## src/rtl/tt_um_count_monitor_if.sv

```systemverilog
// Bundles the count-monitor pin group.
//   ena     : design enable
//   ui_in   : count bus from the external counter (asynchronous to clk)
//   uio_in  : [1:0] readout select, [3] sticky-flag clear
//   uo_out  : selected readout
//   uio_out : unused, driven 0
//   uio_oe  : all uio pins are inputs, driven 0
interface tt_um_count_monitor_if;
  logic       ena;
  logic [7:0] ui_in;
  logic [7:0] uio_in;
  logic [7:0] uo_out;
  logic [7:0] uio_out;
  logic [7:0] uio_oe;

  modport master (
    output ena, ui_in, uio_in,
    input  uo_out, uio_out, uio_oe
  );

  modport slave (
    input  ena, ui_in, uio_in,
    output uo_out, uio_out, uio_oe
  );
endinterface

```

## src/rtl/tt_um_count_monitor.sv

```systemverilog
// Monitors an external free-running binary counter seen on ui_in. The bus is synchronised,
// debounced (a value must hold STABLE_CYCLES samples), then each accepted value is classified
// as a good +1 step, a restart to zero, or an error. Good steps are counted over a window of
// 2^GATE_LOG2 clocks to give a rate readout.
//   clk   : system clock, rising edge
//   rst_n : synchronous active-low reset
//   bus   : slave side of tt_um_count_monitor_if (ena, ui_in, uio_in, uo_out, uio_out, uio_oe)
module tt_um_count_monitor #(
  parameter int unsigned STABLE_CYCLES = 2,
  parameter int unsigned GATE_LOG2     = 16
) (
  input logic                  clk,
  input logic                  rst_n,
  tt_um_count_monitor_if.slave bus
);

  typedef enum logic [1:0] {StIdle, StAcquire, StTrack} state_e;

  localparam logic [3:0] StableThr = 4'(STABLE_CYCLES);
  localparam logic [GATE_LOG2-1:0] WinOne = {{(GATE_LOG2-1){1'b0}}, 1'b1};

  state_e               state_q, state_d;
  logic [7:0]           s1_q, s2_q;
  logic [7:0]           last_q, last_d;
  logic [3:0]           stab_q, stab_d;
  logic [8:0]           step_q, step_d;
  logic [7:0]           err_q, err_d;
  logic [7:0]           rate_q, rate_d;
  logic [GATE_LOG2-1:0] win_q, win_d;
  logic                 err_flag_q, err_flag_d;
  logic                 restart_q, restart_d;
  logic                 stall_q, stall_d;
  logic                 seen_q, seen_d;

  logic       clr;
  logic       active, accept, good, restart_evt, error_evt, terminal;
  logic [8:0] step_inc;

  assign clr = bus.uio_in[3];

  always_comb begin
    // Stability run length of s2; a change starts a new run of one sample.
    stab_d = (s1_q != s2_q) ? 4'd1 : ((stab_q == 4'hf) ? stab_q : stab_q + 4'd1);

    active      = bus.ena && (state_q != StIdle);
    accept      = active && (stab_q >= StableThr) && (s2_q != last_q);
    good        = accept && (state_q == StTrack) && (s2_q == last_q + 8'd1);
    restart_evt = accept && (state_q == StTrack) && !good && (s2_q == 8'd0);
    error_evt   = accept && (state_q == StTrack) && !good && !restart_evt;
    terminal    = active && (&win_q);

    step_inc = (good && (step_q != 9'd256)) ? step_q + 9'd1 : step_q;

    last_d     = accept ? s2_q : last_q;
    win_d      = active ? win_q + WinOne : win_q;
    step_d     = terminal ? 9'd0 : step_inc;
    rate_d     = terminal ? ((step_inc > 9'd255) ? 8'hff : step_inc[7:0]) : rate_q;
    // The accept landing on the terminal cycle still belongs to the closing window.
    seen_d     = terminal ? 1'b0 : (seen_q | accept);
    stall_d    = terminal ? !(seen_q | accept) : stall_q;
    err_d      = (error_evt && (err_q != 8'hff)) ? err_q + 8'd1 : err_q;
    err_flag_d = err_flag_q | error_evt;
    restart_d  = restart_q | restart_evt;

    // Clear beats any same-edge setting event and acts even while idle.
    if (clr) begin
      err_d      = 8'd0;
      err_flag_d = 1'b0;
      restart_d  = 1'b0;
      stall_d    = 1'b0;
    end
  end

  always_comb begin
    state_d = state_q;
    unique case (state_q)
      StIdle:    state_d = StAcquire;
      StAcquire: if (accept) state_d = StTrack;
      StTrack:   state_d = StTrack;
      default:   state_d = StIdle;
    endcase
    if (!bus.ena) state_d = StIdle;
  end

  always_ff @(posedge clk) begin
    if (!rst_n) begin
      state_q    <= bus.ena ? StAcquire : StIdle;
      s1_q       <= 8'd0;
      s2_q       <= 8'd0;
      last_q     <= 8'd0;
      stab_q     <= 4'd0;
      step_q     <= 9'd0;
      err_q      <= 8'd0;
      rate_q     <= 8'd0;
      win_q      <= '0;
      err_flag_q <= 1'b0;
      restart_q  <= 1'b0;
      stall_q    <= 1'b0;
      seen_q     <= 1'b0;
    end else begin
      state_q    <= state_d;
      s1_q       <= bus.ui_in;
      s2_q       <= s1_q;
      last_q     <= last_d;
      stab_q     <= stab_d;
      step_q     <= step_d;
      err_q      <= err_d;
      rate_q     <= rate_d;
      win_q      <= win_d;
      err_flag_q <= err_flag_d;
      restart_q  <= restart_d;
      stall_q    <= stall_d;
      seen_q     <= seen_d;
    end
  end

  always_comb begin
    bus.uo_out = 8'd0;
    unique case (bus.uio_in[1:0])
      2'd0: bus.uo_out = last_q;
      2'd1: bus.uo_out = err_q;
      2'd2: bus.uo_out = rate_q;
      2'd3: bus.uo_out = {2'b00, stall_q, (err_q == 8'hff), (rate_q == 8'hff),
                          restart_q, err_flag_q, (state_q == StTrack)};
      default: bus.uo_out = 8'd0;
    endcase
  end

  assign bus.uio_out = 8'd0;
  assign bus.uio_oe  = 8'd0;

endmodule
```

## src/flat_wrapper.sv

```systemverilog
// flat-port wrapper written by rule: the top's interface ports become plain ports
module tt_um_count_monitor_flat 
#(
  parameter int unsigned STABLE_CYCLES = 2,
  parameter int unsigned GATE_LOG2     = 16
)
  (clk, rst_n, bus_ena, bus_ui_in, bus_uio_in, bus_uo_out, bus_uio_out, bus_uio_oe);
  tt_um_count_monitor_if bus_i ();
  input logic clk;
  input logic rst_n;
  input wire logic [$bits(bus_i.ena)-1:0] bus_ena;
  input wire logic [$bits(bus_i.ui_in)-1:0] bus_ui_in;
  input wire logic [$bits(bus_i.uio_in)-1:0] bus_uio_in;
  output wire logic [$bits(bus_i.uo_out)-1:0] bus_uo_out;
  output wire logic [$bits(bus_i.uio_out)-1:0] bus_uio_out;
  output wire logic [$bits(bus_i.uio_oe)-1:0] bus_uio_oe;
  assign bus_i.ena = bus_ena;
  assign bus_i.ui_in = bus_ui_in;
  assign bus_i.uio_in = bus_uio_in;
  assign bus_uo_out = bus_i.uo_out;
  assign bus_uio_out = bus_i.uio_out;
  assign bus_uio_oe = bus_i.uio_oe;
  tt_um_count_monitor #(.STABLE_CYCLES(STABLE_CYCLES), .GATE_LOG2(GATE_LOG2)) u_core (.clk(clk), .rst_n(rst_n), .bus(bus_i));
endmodule
```

## config.mk

```make
export PLATFORM = ihp-sg13g2
export DESIGN_NAME = tt_um_count_monitor_flat
export DESIGN_NICKNAME = d
export VERILOG_FILES = /design/src/rtl/tt_um_count_monitor_if.sv /design/src/rtl/tt_um_count_monitor.sv /design/src/flat_wrapper.sv
export SDC_FILE = /design/constraint.sdc
export NUM_CORES = 1
export LEC_CHECK = 0
export BUFFER_PORTS_ARGS = -buffer_cell sg13g2_buf_4
export CORE_ASPECT_RATIO = 1.25
export CORE_MARGIN = 25
export CORE_UTILIZATION = 60
export CTS_BUF_LIST = sg13g2_buf_4
export CTS_CLUSTER_SIZE = 6
export DETAILED_ROUTE_END_ITERATION = 12
export PLACE_DENSITY = 0.92
export SLEW_MARGIN = 40
export SYNTH_ARGS = -nofsm -noshare
export SYNTH_HDL_FRONTEND = slang
export SYNTH_SLANG_ARGS = --single-unit
export TNS_END_PERCENT = 1
```

## constraint.sdc

```tcl
create_clock -name clk -period 3.23 [get_ports clk]
set_input_delay 0.323 -clock clk [delete_from_list [all_inputs] [get_ports clk]]
set_output_delay 0.323 -clock clk [all_outputs]
set_load 0.005 [all_outputs]
```

==> impl_metrics.ini, run 1 <==
[logic_synthesis]
synth_seq_cells = 75
syn_avg_cell_area_sq_um = 16.95
yosysSeqAreaShare_pct = 50.06
synthTopCellsByArea = dfrbpq_1 50%, and2_1 6.6%, xnor2_1 4.7%, a21oi_1 3.2%, buf_1 3.0%
synth_area_sq_um = 7339
synthCells = 433
synth_top_area_cell = dfrbpq_1
synth_top_area_share_pct = 50.06
ys_warn_count = 1
yosysUniqueCellTypes = 30

[setup_path]
crit_path_max_fanout = 6
cp.required_ns = 2.91
worstSetupPathType = reg2out
crit_chain = and4_1 -> and2_1 -> and2_1 -> and3_1 -> mux4_1 -> buf_4
cp_data_arrival_time_ns = 1.48
cp_slowest_cell = and3_1
endpoint_kind = primary output
crit_top_cell = and2_1
crit_path_start_kind = flip-flop
max_stage_delay_ns = 0.23

[sta]
fin_crit_sh_pct = 55.92
fin_crit_ns = 1.806
final.setup.tns_ns = 0
drv_fanout = 1
finalSetupViolations = 0
skew_ns = 0.006922
worst-slew-pin-transition_ns = 0.3493
max_freq_mhz = 553.7
hold_violations = 0
maxSlewViolCount = 0
rsz0062_at_grt = no
relSlewSlack_pct = 86.07

[outcome]
outcome = finished with violations
violations = fanout limit

[cells_and_area]
drive_gt1_share_pct = 7.778
nets = 556
syn2layout_area_growth_pct = 13.92
final_util_pct = 70.24
n_antenna_cell = 0
layout_common_cells = 75 x dfrbpq_1, 75 x tiehi, 53 x and2_1
final_area_sq_um = 8361

[clocking]
postCtsHoldBufs = 0
cts_buffers = 17
post_cts_resized = 0
cts_tree = built
cts.path.max_buffers = 2
clkTransAtPathRegs_ns = 0.04
cts_num_sinks = 75
insertion_delay_ns = 0.29
cts.htree.levels = 4
cts_setup_buffers = 0
cts-root-buf = buf_4

[floorplan]
io_pins = 43
start_util_pct = 61.66
die_h_um = 173.7
die_x_um = 148.9
fp-row-count = 32
die_area_sq_um = 25860
coreArea_sq_um = 11900
taps = 0

[power_and_ir_drop]
powerDensity_nw_per_um2 = 208.2
vdd_drop_max_uv = 1484
power.leakage_uw = 0.2603
total_power_uw = 1741

[global_routing]
grt_usage_pct = 6.543
grt_pass1_wl_um = 19330
grt_max_degree = 17
grt_pass1_vias = 3053
antenna_found_initial = 0
grt-ovfl-total = 0

[route]
vias = 3040
drc = 0
wl_um = 11640
viasPerCell = 5.630
drt_iter0_drc = 215
first_pass_iters = 4
ant_nets = 0
detail_route.wl_per_cell_um = 21.55

[placement]
dp_hpwl_um = 9227
io_buffers = 21
place_area_sq_um = 8087
gp_congestion = 0.5123

[run]
drv_cap = 0

[hold_path]
worstHoldPathType = in2reg
## final cells by class
class / instances / area [sq um]
flip-flops and latches: 75 / 3674
fillers: 540 / 3542
multi-input cells: 291 / 3199
tie cells: 91 / 660.4
repair buffers: 38 / 428.2
clock buffers: 17 / 246.8
inverters: 23 / 125.2
clock inverters: 5 / 27.22
## synthesized netlist by cell type
cell type	instances
buf_1	30
mux2_2	2
inv_1	23
o21ai_1	16
a221oi_1	3
a22oi_1	1
mux4_1	5
buf_2	12
xor2_1	15
nand2b_1	5
a21o_1	7
nand4_1	9
nor4_1	6
or2_1	2
and3_1	3
tielo	1
nand3b_1	4
a21oi_1	26
dfrbpq_1	75
nor2_1	27
mux2_1	10
tiehi	1
nand2_1	15
xnor2_1	24
nor4_2	2
and4_1	8
and2_1	53
nand3_1	24
nor3_1	13
nor2b_1	11
## power breakdown
| part | internal (uW) | total [uW] | switching [uW] |
|---|---|---|---|
| logic | 31.8 | 71.0 | 39.2 |
| clock network | 196 | 397 | 201 |
| registers | 1270 | 1270 | 7.91 |
## path summary, 6_finish.rpt
check                           slack, ns         startpoint           endpoint  cells past startpoint
worst max-delay path                 1.42    u_core.err_q[3]      bus_uo_out[4]                      6
worst min register to register       0.28     u_core.s1_q[7]     u_core.s2_q[7]                      1
worst max register to register       1.46  u_core.state_q[0]   u_core.rate_q[2]                      7
worst min-delay path                 0.19            bus_ena  u_core.state_q[0]                      3
## cell families (layout without fill, tap and decap cells)
family                 count (synthesis)  after routing  share of synthesized area (%)
multiplexers                          17             17                          5.612
XOR/XNOR                              39             39                          7.713
other                                  2             91                         0.1978
AND/OR/NAND/NOR                      182            182                          23.12
AO/OA/AOI/OAI                         53             53                          7.144
flip-flops                            75             75                          50.06
buffers and inverters                 65             83                          6.156
## registers in the layout, indices dropped and copies added (netlist names)
name / cells
u_core.s2_q: 8
u_core.err_q: 8
u_core.step_q: 9
u_core.s1_q: 8
u_core.rate_q: 8
u_core.restart_q: 1
u_core.stab_q: 4
u_core.win_q: 16
u_core.stall_q: 1
u_core.state_q: 2
u_core.seen_q: 1
u_core.last_q: 8
u_core.err_flag_q: 1
## layer usage
| metal | part of all wire, % | wire length [um] | GRT usage, % |
|---|---|---|---|
| Metal2 | 56 | 6571 | 17.75 |
| Metal3 | 39 | 4484 | 9.031 |
| Metal4 | 5.0 | 583 | 0.3303 |
| Metal5 | 0 | 0 | 0 |
## stage by stage
step           worst slack (ns)  instances  hold slack, ns
3_5_place_dp              1.323        518          0.2768
6_report                  1.424        540          0.1874
2_1_floorplan             1.694        522          0.2616
5_1_grt                   1.274        540          0.1454
4_1_cts                   1.416        540          0.1711
3_3_place_gp              1.377        518          0.2732
## critical path: cells and delay by family (launching register included)
kind / cells / cell delay, ns
buf+inv: 1 / 0.09
flops: 1 / 0.21
mux: 1 / 0.20
simple gates: 4 / 0.69
(Power assumes the default switching activity.)
==> run 2, diff against run 1 <==
Clock period 3.23 ns to 1.8 ns, I/O delays scaled along.
==> run 2 against run 1 <==
  * Flip-flop and latch count unchanged
  * Register-to-register slack worse by 1.3 ns
  * Final cell count grew 2.2%
  * Design area increased by 1.7%
  * Worst hold slack got worse by 0.15 ns
  * Total power grew 80%
  * Sequential share of layout area fell by 0.75 points
  * Global-route usage is the same
  * Largest cell class unchanged
  * Clock skew is essentially flat
  * The run still ends with fanout limit unresolved
  * First-iteration DRC count is 27% lower
  * Critical endpoint unchanged
  * Worst setup slack worse by 1.3 ns
  * Highest routed layer unchanged
==> impl_metrics.ini, run 2 (synthesis gave the netlist of run 1 again) <==
[route]
drt_iter0_drc = 157
vias = 3037
first_pass_iters = 4
routedLengthmetal2_um = 6379
wl_um = 11480
detail_route.wl_per_cell_um = 20.80
highest_layer = Metal4
viasPerCell = 5.502
route.metal3.wl_um = 4508
metal4_wirelength_um = 591
drc = 0
ant_nets = 0

[clocking]
cts.htree.levels = 4
insertion_delay_ns = 0.29
clkTransAtPathRegs_ns = 0.04
cts.path.max_buffers = 2
cts_num_sinks = 75
cts_buffers = 17
cts_tree = built
cts-root-buf = buf_4

[placement]
io_buffers = 21
place_inst = 526
dp_hpwl_um = 9087
post-place-ws_ns = 0.1477
gp_congestion = 0.5140

[setup_path]
ff2ff_setup_slack_ns = 0.16
crit_family = simple AND/OR/NAND/NOR gates
crit_path_start_kind = flip-flop
crit_top_cell = and2_1
cp_slowest_cell = dfrbpq_1
worstReg2RegStart = u_core.last_q[3]
endpoint_kind = primary output
rr_endpoint = u_core.rate_q[5]
cp.required_ns = 1.62
r2r.worst_path.cells = 8
cp_data_arrival_time_ns = 1.48
max_stage_delay_ns = 0.23
worstSetupPathType = reg2out
crit_chain = and4_1 -> and2_1 -> and2_1 -> and3_1 -> mux4_1 -> buf_4
crit_path_max_fanout = 6
path_buf_inv = 1

[cells_and_area]
reg.largest.list = u_core.win_q: 16 flops, u_core.step_q: 9 flops
syn2layout_area_growth_pct = 15.90
drive_gt1_share_pct = 8.333
multi_input_area_sq_um = 3210
top_register = u_core.win_q
layout_common_cells = 75 x dfrbpq_1, 75 x tiehi, 53 x and2_1
stdcell_count = 552
n_fill_cell = 525
largest_reg_flops = 16
seq_area_sq_um = 3674
nets = 568
n_antenna_cell = 0

[outcome]
outcome = finished with violations
violations = fanout limit

[sta]
fin_crit_ns = 1.665
drv_fanout = 1
fin_crit_sh_pct = 92.50
worst-slew-pin-transition_ns = 0.2756
max_freq_mhz = 600.6
final.setup.tns_ns = 0
finalSetupViolations = 0
worst_slack_ns = 0.1350
skew_ns = 0.006515
relSlewSlack_pct = 89.01
maxSlewViolCount = 0
hold_violations = 0
rsz0062_at_grt = no

[global_routing]
grt_pass1_vias = 3077
grt_usage_pct = 6.543
antenna_found_initial = 0
grt_max_degree = 17
grt-ovfl-total = 0
grt_pass1_wl_um = 19150

[hold_path]
worstHoldPathType = in2reg
holdPathStages = 3
min_to = u_core.state_q[0]
worstHoldStart = bus_ena

[power_and_ir_drop]
vdd_drop_max_uv = 4380
p_sw_uw = 447.4
powerDensity_nw_per_um2 = 368.4
switching_share_pct = 14.28
p_int_uw = 2686
power.leakage_uw = 0.2585
p_comb_share_pct = 4.3
clock_power_share_pct = 22.8
pwr-share-seq_pct = 72.9

[floorplan]
die_area_sq_um = 25860
fp-row-count = 32
die_h_um = 173.7
io_pins = 43
taps = 0
start_util_pct = 61.66
die_x_um = 148.9
coreArea_sq_um = 11900

[run]
drv_cap = 0
## run 2: routing by layer
layer | vias to the layer above | GRT usage, %
Metal1 | 1651 | -
Metal2 | 1301 | 18.06
Metal3 | 85 | 8.893
Metal4 | 0 | 0.1912
Metal5 | - | 0
## run 2: power by group through the flow
| stage | clock network [uW] | registers, uW | logic, uW |
|---|---|---|---|
| 6_report | 713 | 2280 | 136 |
| 5_1_grt | 792 | 2280 | 154 |
| 4_1_cts | 729 | 2280 | 124 |
| 3_5_place_dp | 0 | 2310 | 124 |
| 3_3_place_gp | 0 | 2310 | 120 |
| 2_1_floorplan | 0 | 2310 | 101 |
## run 2: worst max path at each step
stage / startpoint / to / cells after the start
after floorplan: u_core.state_q[0] / u_core.rate_q[5] / 10
after global placement: u_core.last_q[3] / u_core.err_q[2] / 9
after detailed placement: u_core.last_q[3] / u_core.err_q[6] / 9
after CTS: u_core.err_q[3] / bus_uo_out[4] / 6
after global routing: u_core.err_q[3] / bus_uo_out[4] / 6
final: u_core.err_q[0] / bus_uo_out[4] / 6
## run 2: cell type report
cell class	count	share of cell area (%)
sequential	75	43.20
multi-input combinational	291	37.73
tie	91	7.765
timing repair buffer	50	6.613
clock buffer	17	2.901
inverter	23	1.472
clock inverter	5	0.3200
## run 2: what timing repair did
item / 4_1_cts / 5_1_grt
setup endpoints to repair: 0 / 1
hold buffers: 0 / 4
setup buffers: 0 / 0
endpoints found under the hold margin: 0 / 4
resized for setup: 0 / 1
## run 2: through the flow
| stage | hold slack, ns | power (uW) | utilization [%] | instance area (sq um) |
|---|---|---|---|---|
| after floorplan | 0.2594 | 2406 | - | 7985 |
| after detailed placement | 0.2755 | 2435 | 68.52 | 8156 |
| after global placement | 0.2730 | 2430 | 68.52 | 8156 |
| after CTS | 0.02647 | 3137 | 70.82 | 8430 |
| after global routing | 0.00007819 | 3230 | 71.46 | 8506 |
| final | 0.04138 | 3133 | 71.46 | 8506 |
## run 2: worst register-to-register path, stage by stage (launching register included)
cell      delay [ns]
dfrbpq_1        0.25
xnor2_1         0.16
nand3b_1        0.15
mux2_2          0.19
nor4_2          0.22
buf_1           0.16
nand4_1         0.15
xor2_1          0.14
a21oi_1         0.09
==> run 3, diff against run 2 <==
Settings changed: CORE_ASPECT_RATIO 1.25 to unset, HOLD_SLACK_MARGIN set to 0.06.
==> run 3 against run 2 <==
  * The run still ends with fanout limit unresolved
  * Utilization is 2.3 points higher
  * Global-route usage is 0.061 points lower
  * Fmax is 1.9% lower
  * Clock skew hardly changed
  * Design area is 0.90% higher
  * Die area is 0.26% lower
  * First-iteration DRC count is 56% higher
==> impl_metrics.ini, run 3 (synthesis gave the netlist of run 1 again) <==
[cells_and_area]
drive_gt1_share_pct = 8.079
layout_common_cells = 75 x dfrbpq_1, 75 x tiehi, 53 x and2_1
reg.largest.list = u_core.win_q: 16 flops, u_core.step_q: 9 flops
final_area_sq_um = 8582
nets = 573
seq_area_sq_um = 3674
n_antenna_cell = 0
top_register = u_core.win_q
multi_input_area_sq_um = 3208
syn2layout_area_growth_pct = 16.93
largest_reg_flops = 16
n_fill_cell = 494
final_util_pct = 73.77

[route]
viasPerCell = 5.553
drc = 0
drt_iter0_drc = 245
route.metal3.wl_um = 4920
highest_layer = Metal4
ant_nets = 0
routedLengthmetal2_um = 6424
vias = 3093
detail_route.wl_per_cell_um = 21.26
first_pass_iters = 4
wl_um = 11840
metal4_wirelength_um = 496

[setup_path]
worstSetupStartpoint = bus_ena
worstReg2RegStart = u_core.last_q[3]
crit_chain = dlygate4sd3_1 -> buf_4 -> o21ai_1 -> nor2_1 -> nand3_1 -> nor4_2 -> nand4_1 -> mux2_1 -> o21ai_1
cp_slowest_cell = dlygate4sd3_1
crit_top_cell = o21ai_1
endpoint_kind = flip-flop
crit_family = simple AND/OR/NAND/NOR gates
cp.required_ns = 1.95
worstSetupPathType = in2reg
max_stage_delay_ns = 0.36
path_buf_inv = 2
crit_path_start_kind = input pin
r2r.worst_path.cells = 8
cp_data_arrival_time_ns = 1.84
critical_path_cell_count = 9
crit_path_max_fanout = 5

[global_routing]
grt_pass1_vias = 3086
grt_usage_pct = 6.482
grt_max_degree = 17
grt_pass1_wl_um = 19270
grt-ovfl-total = 0
antenna_found_initial = 0

[outcome]
outcome = finished with violations
violations = fanout limit

[power_and_ir_drop]
power.leakage_uw = 0.2391
vdd_drop_max_uv = 3047
powerDensity_nw_per_um2 = 366.1

[sta]
worst-slew-pin-transition_ns = 0.3956
drv_fanout = 1
relSlewSlack_pct = 84.22
finalSetupViolations = 0
maxSlewViolCount = 0
fin_crit_sh_pct = 94.30
hold_violations = 0
rsz0062_at_grt = yes
max_freq_mhz = 589.2
worst_slack_ns = 0.1027
hold_ws_ns = 0.09449
fin_crit_ns = 1.697
skew_ns = 0.006205

[clocking]
clkTransAtPathRegs_ns = 0.04
cts.path.max_buffers = 2
cts_buffers = 17
cts_tree = built
insertion_delay_ns = 0.28
cts-root-buf = buf_4
cts.htree.levels = 4
cts_num_sinks = 75

[floorplan]
die_x_um = 160.6
start_util_pct = 63.08
taps = 0
die_area_sq_um = 25790
coreArea_sq_um = 11630
die_h_um = 160.6
io_pins = 43
fp-row-count = 28

[hold_path]
worstHoldStart = rst_n
worstHoldPathType = in2reg
holdPathStages = 3

[placement]
place_area_sq_um = 8138
gp_congestion = 0.5285
post-place-ws_ns = 0.1609
dp_hpwl_um = 9132
io_buffers = 21

[run]
drv_cap = 0
run 3: cell count changes in the layout (fill, tap and decap cells not counted), sizes merged:
cell | before | now
dlygate4sd3 | 4 | 9
run 3: report_power, final:
group | switching, uW | total [uW] | internal (uW)
Sequential | 14.1 | 2280 | 2270
Combinational | 73.7 | 142 | 68.3
Clock | 364 | 715 | 352
run 3: repair_timing:
action | CTS | global route
hold endpoints to repair | 10 | 0
resized for setup | 0 | 2
setup endpoints to repair | 0 | 15
setup buffers | 0 | 2
hold buffers | 9 | 0
run 3: final cells by class:
cell class                 count  share of cell area (%)
sequential                    75                   42.81
timing repair buffer          55                   7.463
clock inverter                 5                  0.3171
clock buffer                  17                   2.875
inverter                      23                   1.459
multi-input combinational    291                   37.38
tie                           91                   7.696
run 3: metrics by stage:
stage | std cells | total power [uW] | setup TNS (ns)
after floorplan | 522 | 2406 | 0
after global placement | 524 | 2430 | 0
after detailed placement | 524 | 2434 | 0
after CTS | 555 | 3154 | 0
after global routing | 557 | 3236 | -0.06849
final | 557 | 3142 | 0
run 3: worst min-delay path, stage by stage:
cell and delay [ns]:
buf_4 0.08, o21ai_1 0.05, a21oi_1 0.03
run 3: final timing paths:
| check | to | slack, ns |
|---|---|---|
| min reg2reg | u_core.s2_q[4] | 0.29 |
| max reg2reg | u_core.err_q[6] | 0.15 |
| min | u_core.rate_q[2] | 0.09 |
| max | u_core.rate_q[6] | 0.10 |
run 3: per-layer routing:
| layer | vias up | track usage [%] |
|---|---|---|
| Metal5 | - | 0 |
| Metal4 | 0 | 0 |
| Metal3 | 86 | 9.547 |
| Metal2 | 1350 | 17.26 |
| Metal1 | 1657 | - |
